File: config.mk
export PLATFORM = ihp-sg13g2
export DESIGN_NAME = reg_dump_flat
export DESIGN_NICKNAME = d
export VERILOG_FILES = /design/src/rtl/reg_dump_pkg.sv /design/src/rtl/reg_dump_if.sv /design/src/rtl/reg_dump.sv /design/src/flat_wrapper.sv
export SDC_FILE = /design/constraint.sdc
export NUM_CORES = 1
export LEC_CHECK = 0
export BUFFER_PORTS_ARGS = -buffer_cell sg13g2_buf_2
export CELL_PAD_IN_SITES_DETAIL_PLACEMENT = 1
export CELL_PAD_IN_SITES_GLOBAL_PLACEMENT = 2
export CORE_MARGIN = 20
export CORE_UTILIZATION = 34
export CTS_CLUSTER_SIZE = 7
export DETAILED_ROUTE_END_ITERATION = 10
export PLACE_DENSITY = 0.95
export SYNTH_ARGS = -nofsm -noshare
export SYNTH_HDL_FRONTEND = slang
export SYNTH_SLANG_ARGS = --single-unit
File: constraint.sdc
create_clock -name clk -period 2.1 [get_ports clk]
set_input_delay 0.315 -clock clk [delete_from_list [all_inputs] [get_ports clk]]
set_output_delay 0.315 -clock clk [all_outputs]
set_load 0.005 [all_outputs]
File: src/rtl/reg_dump_pkg.sv
// ----------------------------------------------------------------------------
// reg_dump_pkg
// Shared definitions for the register-file dump engine.
//   - DEF_ADDR_WIDTH / DEF_DATA_WIDTH : default register address / data widths
//   - reg_dump_state_t                : dump FSM state encoding
// The CSUM state is part of the encoding in every build. It is only reachable
// when REG_DUMP_CHECKSUM_EN is defined.
// ----------------------------------------------------------------------------
package reg_dump_pkg;

    localparam int DEF_ADDR_WIDTH = 5;
    localparam int DEF_DATA_WIDTH = 32;

    typedef enum logic [2:0] {
        IDLE = 3'd0,
        READ = 3'd1,
        SEND = 3'd2,
        CSUM = 3'd3,
        DONE = 3'd4
    } reg_dump_state_t;

endpackage

File: src/rtl/reg_dump_if.sv
// ----------------------------------------------------------------------------
// reg_dump_if
// Valid/ready stream carrying dumped register words to the debug/UART bridge.
//   out_valid  master -> slave  beat valid
//   out_ready  slave  -> master sink accepts the beat
//   out_data   master -> slave  register value or checksum
//   out_addr   master -> slave  register index of the beat (0 on checksum beat)
//   out_last   master -> slave  final beat of the dump
//   out_csum   master -> slave  beat carries the checksum
// Modports: master (the dump engine) and slave (the sink).
// ----------------------------------------------------------------------------
interface reg_dump_if #(
    parameter int ADDR_WIDTH = 5,
    parameter int DATA_WIDTH = 32
);
    logic                  out_valid;
    logic                  out_ready;
    logic [DATA_WIDTH-1:0] out_data;
    logic [ADDR_WIDTH-1:0] out_addr;
    logic                  out_last;
    logic                  out_csum;

    modport master (
        output out_valid,
        output out_data,
        output out_addr,
        output out_last,
        output out_csum,
        input  out_ready
    );

    modport slave (
        input  out_valid,
        input  out_data,
        input  out_addr,
        input  out_last,
        input  out_csum,
        output out_ready
    );
endinterface

File: src/rtl/reg_dump.sv
// ----------------------------------------------------------------------------
// reg_dump
// Debug readout engine for the CPU register file. A dump_start pulse walks
// the register file read port from address 0 to REG_FILE_SIZE-1. Each word
// is captured into an output register and presented as one stream beat.
// Each word is captured just before its beat is presented, so a later write
// to a register that was already dumped does not change the dump.
//
// Parameters
//   ADDR_WIDTH     register address width
//   DATA_WIDTH     register data width
//   REG_FILE_SIZE  number of registers dumped (1 .. 2**ADDR_WIDTH)
//
// Ports
//   clk         in   clock, rising edge
//   rst         in   synchronous reset, active-high
//   dump_start  in   one-cycle dump request; ignored while a dump is running
//   reg_r_addr  out  register file read address
//   reg_r_data  in   combinational read data for reg_r_addr
//   busy        out  dump in progress
//   done        out  one-cycle pulse after the final beat is accepted
//   strm        reg_dump_if.master  output stream
//
// Build option
//   REG_DUMP_CHECKSUM_EN  when defined, an XOR of all dumped words is sent
//                         as one extra final beat with out_csum=1.
//
// State table
//   IDLE | waiting for dump_start
//   READ | read port addressed with idx; word captured at the clock edge
//   SEND | beat presented; held until out_ready
//   CSUM | checksum beat presented (checksum build only)
//   DONE | done pulse, dump finished
// ----------------------------------------------------------------------------
module reg_dump
    import reg_dump_pkg::*;
#(
    parameter int ADDR_WIDTH    = DEF_ADDR_WIDTH,
    parameter int DATA_WIDTH    = DEF_DATA_WIDTH,
    parameter int REG_FILE_SIZE = 32
) (
    input  logic                  clk,
    input  logic                  rst,
    input  logic                  dump_start,
    output logic [ADDR_WIDTH-1:0] reg_r_addr,
    input  logic [DATA_WIDTH-1:0] reg_r_data,
    output logic                  busy,
    output logic                  done,
    reg_dump_if.master            strm
);

    localparam logic [ADDR_WIDTH-1:0] LAST_IDX = ADDR_WIDTH'(REG_FILE_SIZE - 1);

    reg_dump_state_t       state;
    reg_dump_state_t       state_nxt;

    logic [ADDR_WIDTH-1:0] idx;
    logic [DATA_WIDTH-1:0] data_q;
    logic [ADDR_WIDTH-1:0] addr_q;
    logic                  last_q;

    logic                  valid;
    logic                  hs;
    logic                  at_last;

`ifdef REG_DUMP_CHECKSUM_EN
    logic [DATA_WIDTH-1:0] acc;
`endif

    assign at_last = (idx == LAST_IDX);
    assign hs      = valid && strm.out_ready;

    // ------------------------------------------------------------------
    // State register
    // ------------------------------------------------------------------
    always_ff @(posedge clk) begin
        if (rst) begin
            state <= IDLE;
        end else begin
            state <= state_nxt;
        end
    end

    // ------------------------------------------------------------------
    // Next state and state-decoded outputs
    // ------------------------------------------------------------------
    always_comb begin
        state_nxt = state;
        valid     = 1'b0;
        busy      = 1'b0;
        done      = 1'b0;

        case (state)
            IDLE: begin
                if (dump_start) begin
                    state_nxt = READ;
                end
            end

            READ: begin
                busy      = 1'b1;
                state_nxt = SEND;
            end

            SEND: begin
                busy  = 1'b1;
                valid = 1'b1;
                if (hs) begin
                    if (at_last) begin
`ifdef REG_DUMP_CHECKSUM_EN
                        state_nxt = CSUM;
`else
                        state_nxt = DONE;
`endif
                    end else begin
                        state_nxt = READ;
                    end
                end
            end

`ifdef REG_DUMP_CHECKSUM_EN
            CSUM: begin
                busy  = 1'b1;
                valid = 1'b1;
                if (hs) begin
                    state_nxt = DONE;
                end
            end
`endif

            DONE: begin
                done      = 1'b1;
                state_nxt = IDLE;
            end

            default: begin
                state_nxt = IDLE;
            end
        endcase
    end

    // ------------------------------------------------------------------
    // Index counter and beat capture registers
    // ------------------------------------------------------------------
    always_ff @(posedge clk) begin
        if (rst) begin
            idx    <= '0;
            data_q <= '0;
            addr_q <= '0;
            last_q <= 1'b0;
        end else begin
            case (state)
                IDLE: begin
                    if (dump_start) begin
                        idx <= '0;
                    end
                end

                READ: begin
                    data_q <= reg_r_data;
                    addr_q <= idx;
`ifdef REG_DUMP_CHECKSUM_EN
                    // The checksum beat is the last one, never a register beat.
                    last_q <= 1'b0;
`else
                    last_q <= at_last;
`endif
                end

                SEND: begin
                    if (hs) begin
                        // idx stops at LAST_IDX so it can never wrap.
                        if (!at_last) begin
                            idx <= idx + 1'b1;
                        end
`ifdef REG_DUMP_CHECKSUM_EN
                        else begin
                            // Load the checksum beat directly; the final word
                            // is folded in here since acc updates in parallel.
                            data_q <= acc ^ data_q;
                            addr_q <= '0;
                            last_q <= 1'b1;
                        end
`endif
                    end
                end

                default: begin
                end
            endcase
        end
    end

`ifdef REG_DUMP_CHECKSUM_EN
    // ------------------------------------------------------------------
    // XOR accumulator over accepted register beats
    // ------------------------------------------------------------------
    always_ff @(posedge clk) begin
        if (rst) begin
            acc <= '0;
        end else if (state == IDLE && dump_start) begin
            acc <= '0;
        end else if (state == SEND && hs) begin
            acc <= acc ^ data_q;
        end
    end

    assign strm.out_csum = (state == CSUM);
`else
    assign strm.out_csum = 1'b0;
`endif

    assign reg_r_addr    = idx;
    assign strm.out_valid = valid;
    assign strm.out_data  = data_q;
    assign strm.out_addr  = addr_q;
    assign strm.out_last  = last_q && valid;

endmodule

File: src/flat_wrapper.sv
// flat-port wrapper written by rule: the top's interface ports become plain ports
module reg_dump_flat import reg_dump_pkg::*;
#(
    parameter int ADDR_WIDTH    = DEF_ADDR_WIDTH,
    parameter int DATA_WIDTH    = DEF_DATA_WIDTH,
    parameter int REG_FILE_SIZE = 32
)
  (clk, rst, dump_start, reg_r_addr, reg_r_data, busy, done, strm_out_valid, strm_out_data, strm_out_addr, strm_out_last, strm_out_csum, strm_out_ready);
  reg_dump_if #(.ADDR_WIDTH(ADDR_WIDTH), .DATA_WIDTH(DATA_WIDTH)) strm_i ();
  input  logic clk;
  input  logic rst;
  input  logic dump_start;
  output logic [ADDR_WIDTH-1:0] reg_r_addr;
  input  logic [DATA_WIDTH-1:0] reg_r_data;
  output logic busy;
  output logic done;
  output wire logic [$bits(strm_i.out_valid)-1:0] strm_out_valid;
  output wire logic [$bits(strm_i.out_data)-1:0] strm_out_data;
  output wire logic [$bits(strm_i.out_addr)-1:0] strm_out_addr;
  output wire logic [$bits(strm_i.out_last)-1:0] strm_out_last;
  output wire logic [$bits(strm_i.out_csum)-1:0] strm_out_csum;
  input wire logic [$bits(strm_i.out_ready)-1:0] strm_out_ready;
  assign strm_out_valid = strm_i.out_valid;
  assign strm_out_data = strm_i.out_data;
  assign strm_out_addr = strm_i.out_addr;
  assign strm_out_last = strm_i.out_last;
  assign strm_out_csum = strm_i.out_csum;
  assign strm_i.out_ready = strm_out_ready;
  reg_dump #(.ADDR_WIDTH(ADDR_WIDTH), .DATA_WIDTH(DATA_WIDTH), .REG_FILE_SIZE(REG_FILE_SIZE)) u_core (.clk(clk), .rst(rst), .dump_start(dump_start), .reg_r_addr(reg_r_addr), .reg_r_data(reg_r_data), .busy(busy), .done(done), .strm(strm_i));
endmodule
==> results of run 1 <==
## per-layer routing
layer,vias to the layer above,GRT usage,routed length (um)
Metal5,-,0,0
Metal4,0,0,25
Metal2,791,0.157,5140
Metal1,1026,-,-
Metal3,4,0.0839,3590
## where the power goes
group,switching (W),internal [W]
registers,0.0000110,0.00123
logic,0.0000833,0.0000644
clock network,0.000198,0.000161
total,0.000293,0.00145
## state kept, by name, indices dropped and copies added (netlist names)
name,flops
u_core.strm.out_addr,5
u_core.last_q,1
u_core.strm.out_data,32
u_core.reg_r_addr,5
u_core.state,3
## synth_stat cells (2+ instances only)
cell      instances  share of area
and3_1            3          0.010
nand2_1          79           0.15
buf_1            10          0.019
nand4_1           2         0.0058
o21ai_1           2         0.0048
a21oi_1          43           0.10
dfrbpq_1         46           0.60
nand3_1           4         0.0097
and2_1            4         0.0097
nand3b_1          3          0.010
a21o_1            3          0.010
inv_1             6         0.0087
buf_2             5          0.012
## cell families after synthesis
kind of cell | Yosys count | share of synthesized area
other cells | 2 | 0.00386
mux | 1 | 0.00483
simple gates | 103 | 0.223
compound gates | 49 | 0.123
flops | 46 | 0.600
buf+inv | 23 | 0.0459
## stage by stage
| step | power [W] | worst slack (ns) | utilization | cells |
|---|---|---|---|---|
| after global placement | 0.00140 | 0.824 | 0.458 | 362 |
| after global routing | 0.00182 | 0.590 | 0.473 | 375 |
| after detailed placement | 0.00140 | 0.777 | 0.459 | 364 |
| after CTS | 0.00176 | 0.693 | 0.473 | 375 |
| after floorplan | 0.00132 | 1.08 | - | 269 |
| final | 0.00174 | 0.721 | 0.473 | 375 |
## worst min-delay path: stages
cell	delay, ns
buf_2	0.06
nand2_1	0.03
a21oi_1	0.05
## layout make-up
class / count / area share
Multi-Input combinational cell: 153 / 0.261
Tie cell: 47 / 0.0676
Clock buffer: 9 / 0.0259
Timing Repair Buffer: 111 / 0.189
Inverter: 7 / 0.00791
Clock inverter: 2 / 0.00216
Sequential cell: 46 / 0.446
## worst paths after layout
| kind | start | to | slack (ns) | cells past startpoint |
|---|---|---|---|---|
| hold / removal | reg_r_data[6] | u_core.strm.out_data[6]$_SDFFE_PP0P_ | 0.26 | 3 |
| setup / recovery | u_core.state[1]$_SDFFE_PP0P_ | busy | 0.72 | 4 |
| hold reg to reg | u_core.strm.out_data[30]$_SDFFE_PP0P_ | u_core.strm.out_data[30]$_SDFFE_PP0P_ | 0.30 | 2 |
| setup reg to reg | u_core.state[1]$_SDFFE_PP0P_ | u_core.reg_r_addr[3]$_SDFFE_PP0P_ | 0.75 | 5 |
==> flow_summary.toml, run 1 <==
[clock_network]
cts_tree = "built"
clock-sinks = 46
clockRootBuffer = "buf_4"
cts_setup_buffers = 0
clkTransAtPathRegs_ns = 0.05
htree_levels = 3
post_cts_resized = 0
clk_latency_ns = 0.23
cts_hold_buf = 0
numCtsBuffers = 9
cts.path.max_buffers = 2

[setup_path]
cp_slowest_cell = "nand3b_1"
crit_required_ns = 1.78
cpPeakStageDelay_ns = 0.35
crit_fanout = 7
worstSetupPathType = "flip-flop to primary output"
path_buf_inv = 2
cp_top_family = "simple AND/OR/NAND/NOR gates"
startpoint_type = "flip-flop"
cp.arrival_ns = 1.06
cp_cell_sequence = "inv_1 -> nand3b_1 -> nand2_1 -> buf_2"
endpoint_kind = "primary output"

[logic_synthesis]
ys_seq_area_frac = 0.600
synth_cells = 224
yosys_warnings = 1
ys_seq_elements = 46
synthFlopType = "dfrbpq_1"
syn_avg_cell_area_sq_um = 16.8
synth.distinct_cells = 27
syn_area_sq_mm = 0.00376

[timing]
timing.final.hold_violations = 0
fin_setup_tns_ns = 0
maxSlewViolCount = 0
slew_headroom = 0.814
whs_ns = 0.257
setup_viol = 0
drv_fanout = 0
finalCriticalPeriod_ns = 1.38
timing.fmax_ghz = 0.725
fin_crit_sh = 0.657
rsz0062_at_grt = "false"
finClkSkew_ns = 0.00574
worst_pin_slew_ns = 0.466

[cells_and_area]
nets = 411
area_delta_synth_final_pct = 34.3
fillers = 787
drive_above_1_share = 0.253
antenna_cells = 0
multi_input_area_sq_mm = 0.00132
finalInstanceArea_sq_mm = 0.00505
seqCellArea_sq_mm = 0.00225
layout_common_cells = "buf_2, nand2_1, dfrbpq_1, tiehi, a21oi_1"
final_common_cell = "buf_2"

[global_route]
grt_max_degree = 9
grt_overflow = 0
grt_pass1_vias = 1993
track_usage = 0.0580
grt_pass1_wl_um = 13600
antenna_found_initial = 0

[floorplanning]
rows = 27
io_pins = 83
die-height_um = 145
die_w_um = 145
start_util = 0.352
die_area_sq_mm = 0.0211
coreArea_sq_mm = 0.0107
tap_cells = 0

[run]
maxCapViolCount = 0

[detailed_routing]
dr.pass1.iters = 4
drt-total-wl_um = 8750
antenna_left = 0
dr.first_iter.drc_count = 44
dr_total_vias = 1821
drc = 0
via_per_inst = 4.86
avgRoutedWirePerCell_um = 23.3

[placement]
place_congestion = 0.545
dp_hpwl_um = 7180
placed_area_sq_mm = 0.00491
port_buffers = 81

[outcome]
status = "completed"

[power_and_ir_drop]
power_density_mw_per_mm2 = 345
total_leakage_power_nw = 333
ir_drop_uv = 4160

[hold_path]
worstHoldPathType = "primary input to flip-flop"
No activity file was read; power rests on OpenSTA's default activity.
==> run 2: changes to the inputs <==
- CORE_UTILIZATION: 34 -> 31
- PLACE_DENSITY: 0.95 -> 0.91
- clock period: 2.1 -> 1.35 ns (I/O delays scaled with it)
==> flow_summary.toml, run 2 (synthesis results as in run 1) <==
[outcome]
status = "completed"

[setup_path]
startpoint_type = "flip-flop"
worstSetupPathType = "flip-flop to primary output"
endpoint_kind = "primary output"
crit_required_ns = 1.15
crit_fanout = 6
cpPeakStageDelay_ns = 0.26
cp.arrival_ns = 0.98
cp_slowest_cell = "dfrbpq_1"
cp_cell_sequence = "buf_1 -> nand2_2 -> inv_2 -> and2_1 -> buf_2"

[cells_and_area]
finalInstanceArea_sq_mm = 0.00504
fillers = 848
final_common_cell = "buf_2"
antenna_cells = 0
final_cells = 371
layout_common_cells = "buf_2, nand2_1, dfrbpq_1, tiehi, a21oi_1"
drive_above_1_share = 0.270
nets = 407
largest_register_ff_count = 32
area_delta_synth_final_pct = 34.2

[power_and_ir_drop]
total_leakage_power_nw = 397
power_density_mw_per_mm2 = 534
ir_drop_uv = 9940
p_total_w = 0.00269

[clock_network]
clockRootBuffer = "buf_4"
clock-sinks = 46
htree_levels = 3
cts_setup_buffers = 0
cts.path.max_buffers = 2
clk_latency_ns = 0.23
numCtsBuffers = 9
clkTransAtPathRegs_ns = 0.05
cts_tree = "built"

[timing]
setup_slack_ns = 0.170
rsz0062_at_grt = "false"
slew_headroom = 0.898
setup_viol = 0
finalCriticalPeriod_ns = 1.18
finClkSkew_ns = 0.00518
worst_pin_slew_ns = 0.255
fin_setup_tns_ns = 0
fin_crit_sh = 0.874
drv_fanout = 0
maxSlewViolCount = 0
timing.fmax_ghz = 0.847
timing.final.hold_violations = 0

[placement]
placed_area_sq_mm = 0.00490
dp_hpwl_um = 7130
pre_cts_ws_ns = 0.266
place_congestion = 0.500
place_inst = 360
port_buffers = 81

[global_route]
grt_pass1_wl_um = 13300
grt_overflow = 0
grt_pass1_vias = 1957
track_usage = 0.0539
antenna_found_initial = 0
grt_max_degree = 9

[floorplanning]
tap_cells = 0
io_pins = 83
start_util = 0.323
die_w_um = 150
coreArea_sq_mm = 0.0116
rows = 28
die_area_sq_mm = 0.0225
die-height_um = 150

[detailed_routing]
drc = 0
avgRoutedWirePerCell_um = 23.5
antenna_left = 0
via_per_inst = 4.84
drt-total-wl_um = 8720
dr.first_iter.drc_count = 59
dr_total_vias = 1796
dr.pass1.iters = 4

[hold_path]
worstHoldPathType = "primary input to flip-flop"

[run]
maxCapViolCount = 0
==> run 2: cell count changes in the layout (fill, tap and decap cells not counted), sizes merged <==
| cell | delta |
|---|---|
| buf | -4 |
==> run 2: final cells by class <==
| type | instances | area (sq um) | share of cell area |
|---|---|---|---|
| flip-flops and latches | 46 | 2250 | 0.447 |
| multi-input cells | 153 | 1320 | 0.262 |
| repair buffers | 107 | 947 | 0.188 |
| tie cells | 47 | 341 | 0.0676 |
| clock buffers | 9 | 131 | 0.0259 |
| inverters | 7 | 39.9 | 0.00791 |
| clock inverters | 2 | 10.9 | 0.00216 |
==> run 2: worst paths after layout <==
kind,endpoint,depth (start not counted),slack [ns],start
worst max-delay path,strm_out_last,5,0.17,u_core.state[1]$_SDFFE_PP0P_
worst min-delay path,u_core.strm.out_data[30]$_SDFFE_PP0P_,3,0.14,reg_r_data[30]
worst max register to register,u_core.reg_r_addr[3]$_SDFFE_PP0P_,5,0.24,u_core.state[1]$_SDFFE_PP0P_
worst min register to register,u_core.strm.out_data[25]$_SDFFE_PP0P_,2,0.30,u_core.strm.out_data[25]$_SDFFE_PP0P_
==> run 2: stage by stage <==
step	hold slack, ns	util
after global routing	0.116	0.434
after CTS	0.125	0.433
final	0.140	0.434
after global placement	0.283	0.421
after floorplan	0.285	-
after detailed placement	0.285	0.421
==> run 2: per-layer routing <==
metal	GRT usage	routed length, um	vias to the layer above
Metal5	0	0	-
Metal4	0	21	0
Metal3	0.0794	3580	6
Metal2	0.144	5120	772
Metal1	-	-	1018
==> run 2: report_power, final <==
group | switching, W | internal [W]
registers | 0.0000171 | 0.00191
clock network | 0.000291 | 0.000249
logic | 0.000127 | 0.000102
total | 0.000435 | 0.00226
==> run 2: timing repair <==
action	in CTS	in global routing
hold buffers	0	0
endpoints found under the setup margin	0	1
gates resized for setup	0	1
==> run 2: worst max-delay path: cells and delay by family, from the launching register on <==
kind / cells / cell delay [ns]
buffers and inverters: 3 / 0.29
DFF: 1 / 0.26
and+or+nand+nor: 2 / 0.20
==> run 3: changes to the inputs <==
- CORE_ASPECT_RATIO: unset -> 0.9
- TNS_END_PERCENT: unset -> 20
==> flow_summary.toml, run 3 (synthesis results as in run 1) <==
[outcome]
status = "completed"

[power_and_ir_drop]
total_leakage_power_nw = 379
power_density_mw_per_mm2 = 540
ir_drop_uv = 6800
p_total_w = 0.00271

[clock_network]
cts_setup_buffers = 0
post_cts_resized = 0
clk_latency_ns = 0.23
clkTransAtPathRegs_ns = 0.05
htree_levels = 3
clock-sinks = 46
numCtsBuffers = 9
cts.path.max_buffers = 2
cts_tree = "built"
clockRootBuffer = "buf_4"
cts_hold_buf = 0

[floorplanning]
coreArea_sq_mm = 0.0114
tap_cells = 0
start_util = 0.331
die-height_um = 144
die_area_sq_mm = 0.0225
rows = 26
die_w_um = 156
io_pins = 83

[setup_path]
endpoint_kind = "primary output"
r2r-start = "u_core.state[1]$_SDFFE_PP0P_"
cpPeakStageDelay_ns = 0.27
startpoint_type = "flip-flop"
ff2ff_path_depth = 5
cp_slowest_cell = "dfrbpq_1"
worstSetupPathType = "flip-flop to primary output"
crit_fanout = 7
r2r-end = "u_core.reg_r_addr[3]$_SDFFE_PP0P_"
cp_cell_sequence = "buf_1 -> nand2_1 -> inv_2 -> and2_1 -> buf_2"
worst-r2r-setup-slack_ns = 0.21
cp.arrival_ns = 1.03
crit_required_ns = 1.15

[placement]
place_congestion = 0.509
dp_hpwl_um = 7460
port_buffers = 81
pre_cts_ws_ns = 0.218

[timing]
timing.fmax_ghz = 0.809
setup_slack_ns = 0.114
maxSlewViolCount = 0
fin_setup_tns_ns = 0
fin_crit_sh = 0.916
setup_viol = 0
drv_fanout = 0
worst_pin_slew_ns = 0.252
rsz0062_at_grt = "false"
slew_headroom = 0.899
finalCriticalPeriod_ns = 1.24
timing.final.hold_violations = 0
finClkSkew_ns = 0.00462

[cells_and_area]
antenna_cells = 0
nets = 403
drive_above_1_share = 0.270
final_common_cell = "buf_2"
largest_register_ff_count = 32
layout_common_cells = "buf_2, nand2_1, dfrbpq_1, tiehi, a21oi_1"
area_delta_synth_final_pct = 33.9

[detailed_routing]
drt-total-wl_um = 9060
avgRoutedWirePerCell_um = 24.7
dr_wl_metal4_um = 13
antenna_left = 0
via_per_inst = 4.95
wl_metal2_um = 4960
dr.pass1.iters = 4
dr.first_iter.drc_count = 78
drc = 0
dr_total_vias = 1818
metal3_length_um = 4090

[hold_path]
min_to = "u_core.strm.out_data[19]$_SDFFE_PP0P_"
hold_depth = 3
min_from = "reg_r_data[19]"
worstHoldPathType = "primary input to flip-flop"

[global_route]
antenna_found_initial = 0
track_usage = 0.0556
grt_pass1_vias = 2073
grt_pass1_wl_um = 13800
grt_overflow = 0
grt_max_degree = 9

[run]
maxCapViolCount = 0
## run 3: changes by cell type in the layout (fill, tap and decap cells not counted)
cell,delta
buf_1,-4
buf_2,-2
buf_4,+1
buf_8,+1
nand2_1,+1
nand2_2,-1
## run 3: routing by layer
| metal | global-route usage | part of all wire |
|---|---|---|
| Metal3 | 0.0934 | 0.45 |
| Metal2 | 0.133 | 0.55 |
| Metal5 | 0 | 0 |
| Metal4 | 0 | 0.0014 |
## run 3: layout make-up
class	count	area, sq um
fillers	834	6340
flip-flops and latches	46	2250
multi-input cells	153	1320
repair buffers	103	938
tie cells	47	341
clock buffers	9	131
inverters	7	39.9
clock inverters	2	10.9
## run 3: worst max-delay path by stage
| stage | startpoint | end | slack, ns | cells past startpoint |
|---|---|---|---|---|
| after floorplan | u_core.state[1]$_SDFFE_PP0P_ | u_core.reg_r_addr[1]$_SDFFE_PP0P_ | 0.42 | 5 |
| after global placement | u_core.state[1]$_SDFFE_PP0P_ | u_core.reg_r_addr[1]$_SDFFE_PP0P_ | 0.30 | 5 |
| after detailed placement | u_core.state[1]$_SDFFE_PP0P_ | u_core.reg_r_addr[3]$_SDFFE_PP0P_ | 0.22 | 5 |
| after CTS | u_core.state[1]$_SDFFE_PP0P_ | strm_out_last | 0.10 | 5 |
| after global routing | u_core.state[1]$_SDFFE_PP0P_ | strm_out_last | 0.02 | 5 |
| final | u_core.state[1]$_SDFFE_PP0P_ | strm_out_last | 0.11 | 5 |
## run 3: worst max-delay path, delay by kind of cell (launching register included)
kind	cells	cell delay, ns
buffers and inverters	3	0.31
DFF	1	0.27
and+or+nand+nor	2	0.23
## run 3: power by group
part / internal (W) / switching (W)
Clock: 0.000250 / 0.000307
Sequential: 0.00191 / 0.0000180
Combinational: 0.000104 / 0.000129
Total: 0.00226 / 0.000454
## run 3: per-stage QoR
step / hold slack, ns / utilization / instances / cell area [sq um]
after global placement: 0.286 / 0.430 / 356 / 4890
final: 0.136 / 0.443 / 367 / 5030
after detailed placement: 0.289 / 0.430 / 356 / 4890
after CTS: 0.122 / 0.443 / 367 / 5030
after global routing: 0.111 / 0.443 / 367 / 5030
after floorplan: 0.285 / - / 269 / 4080
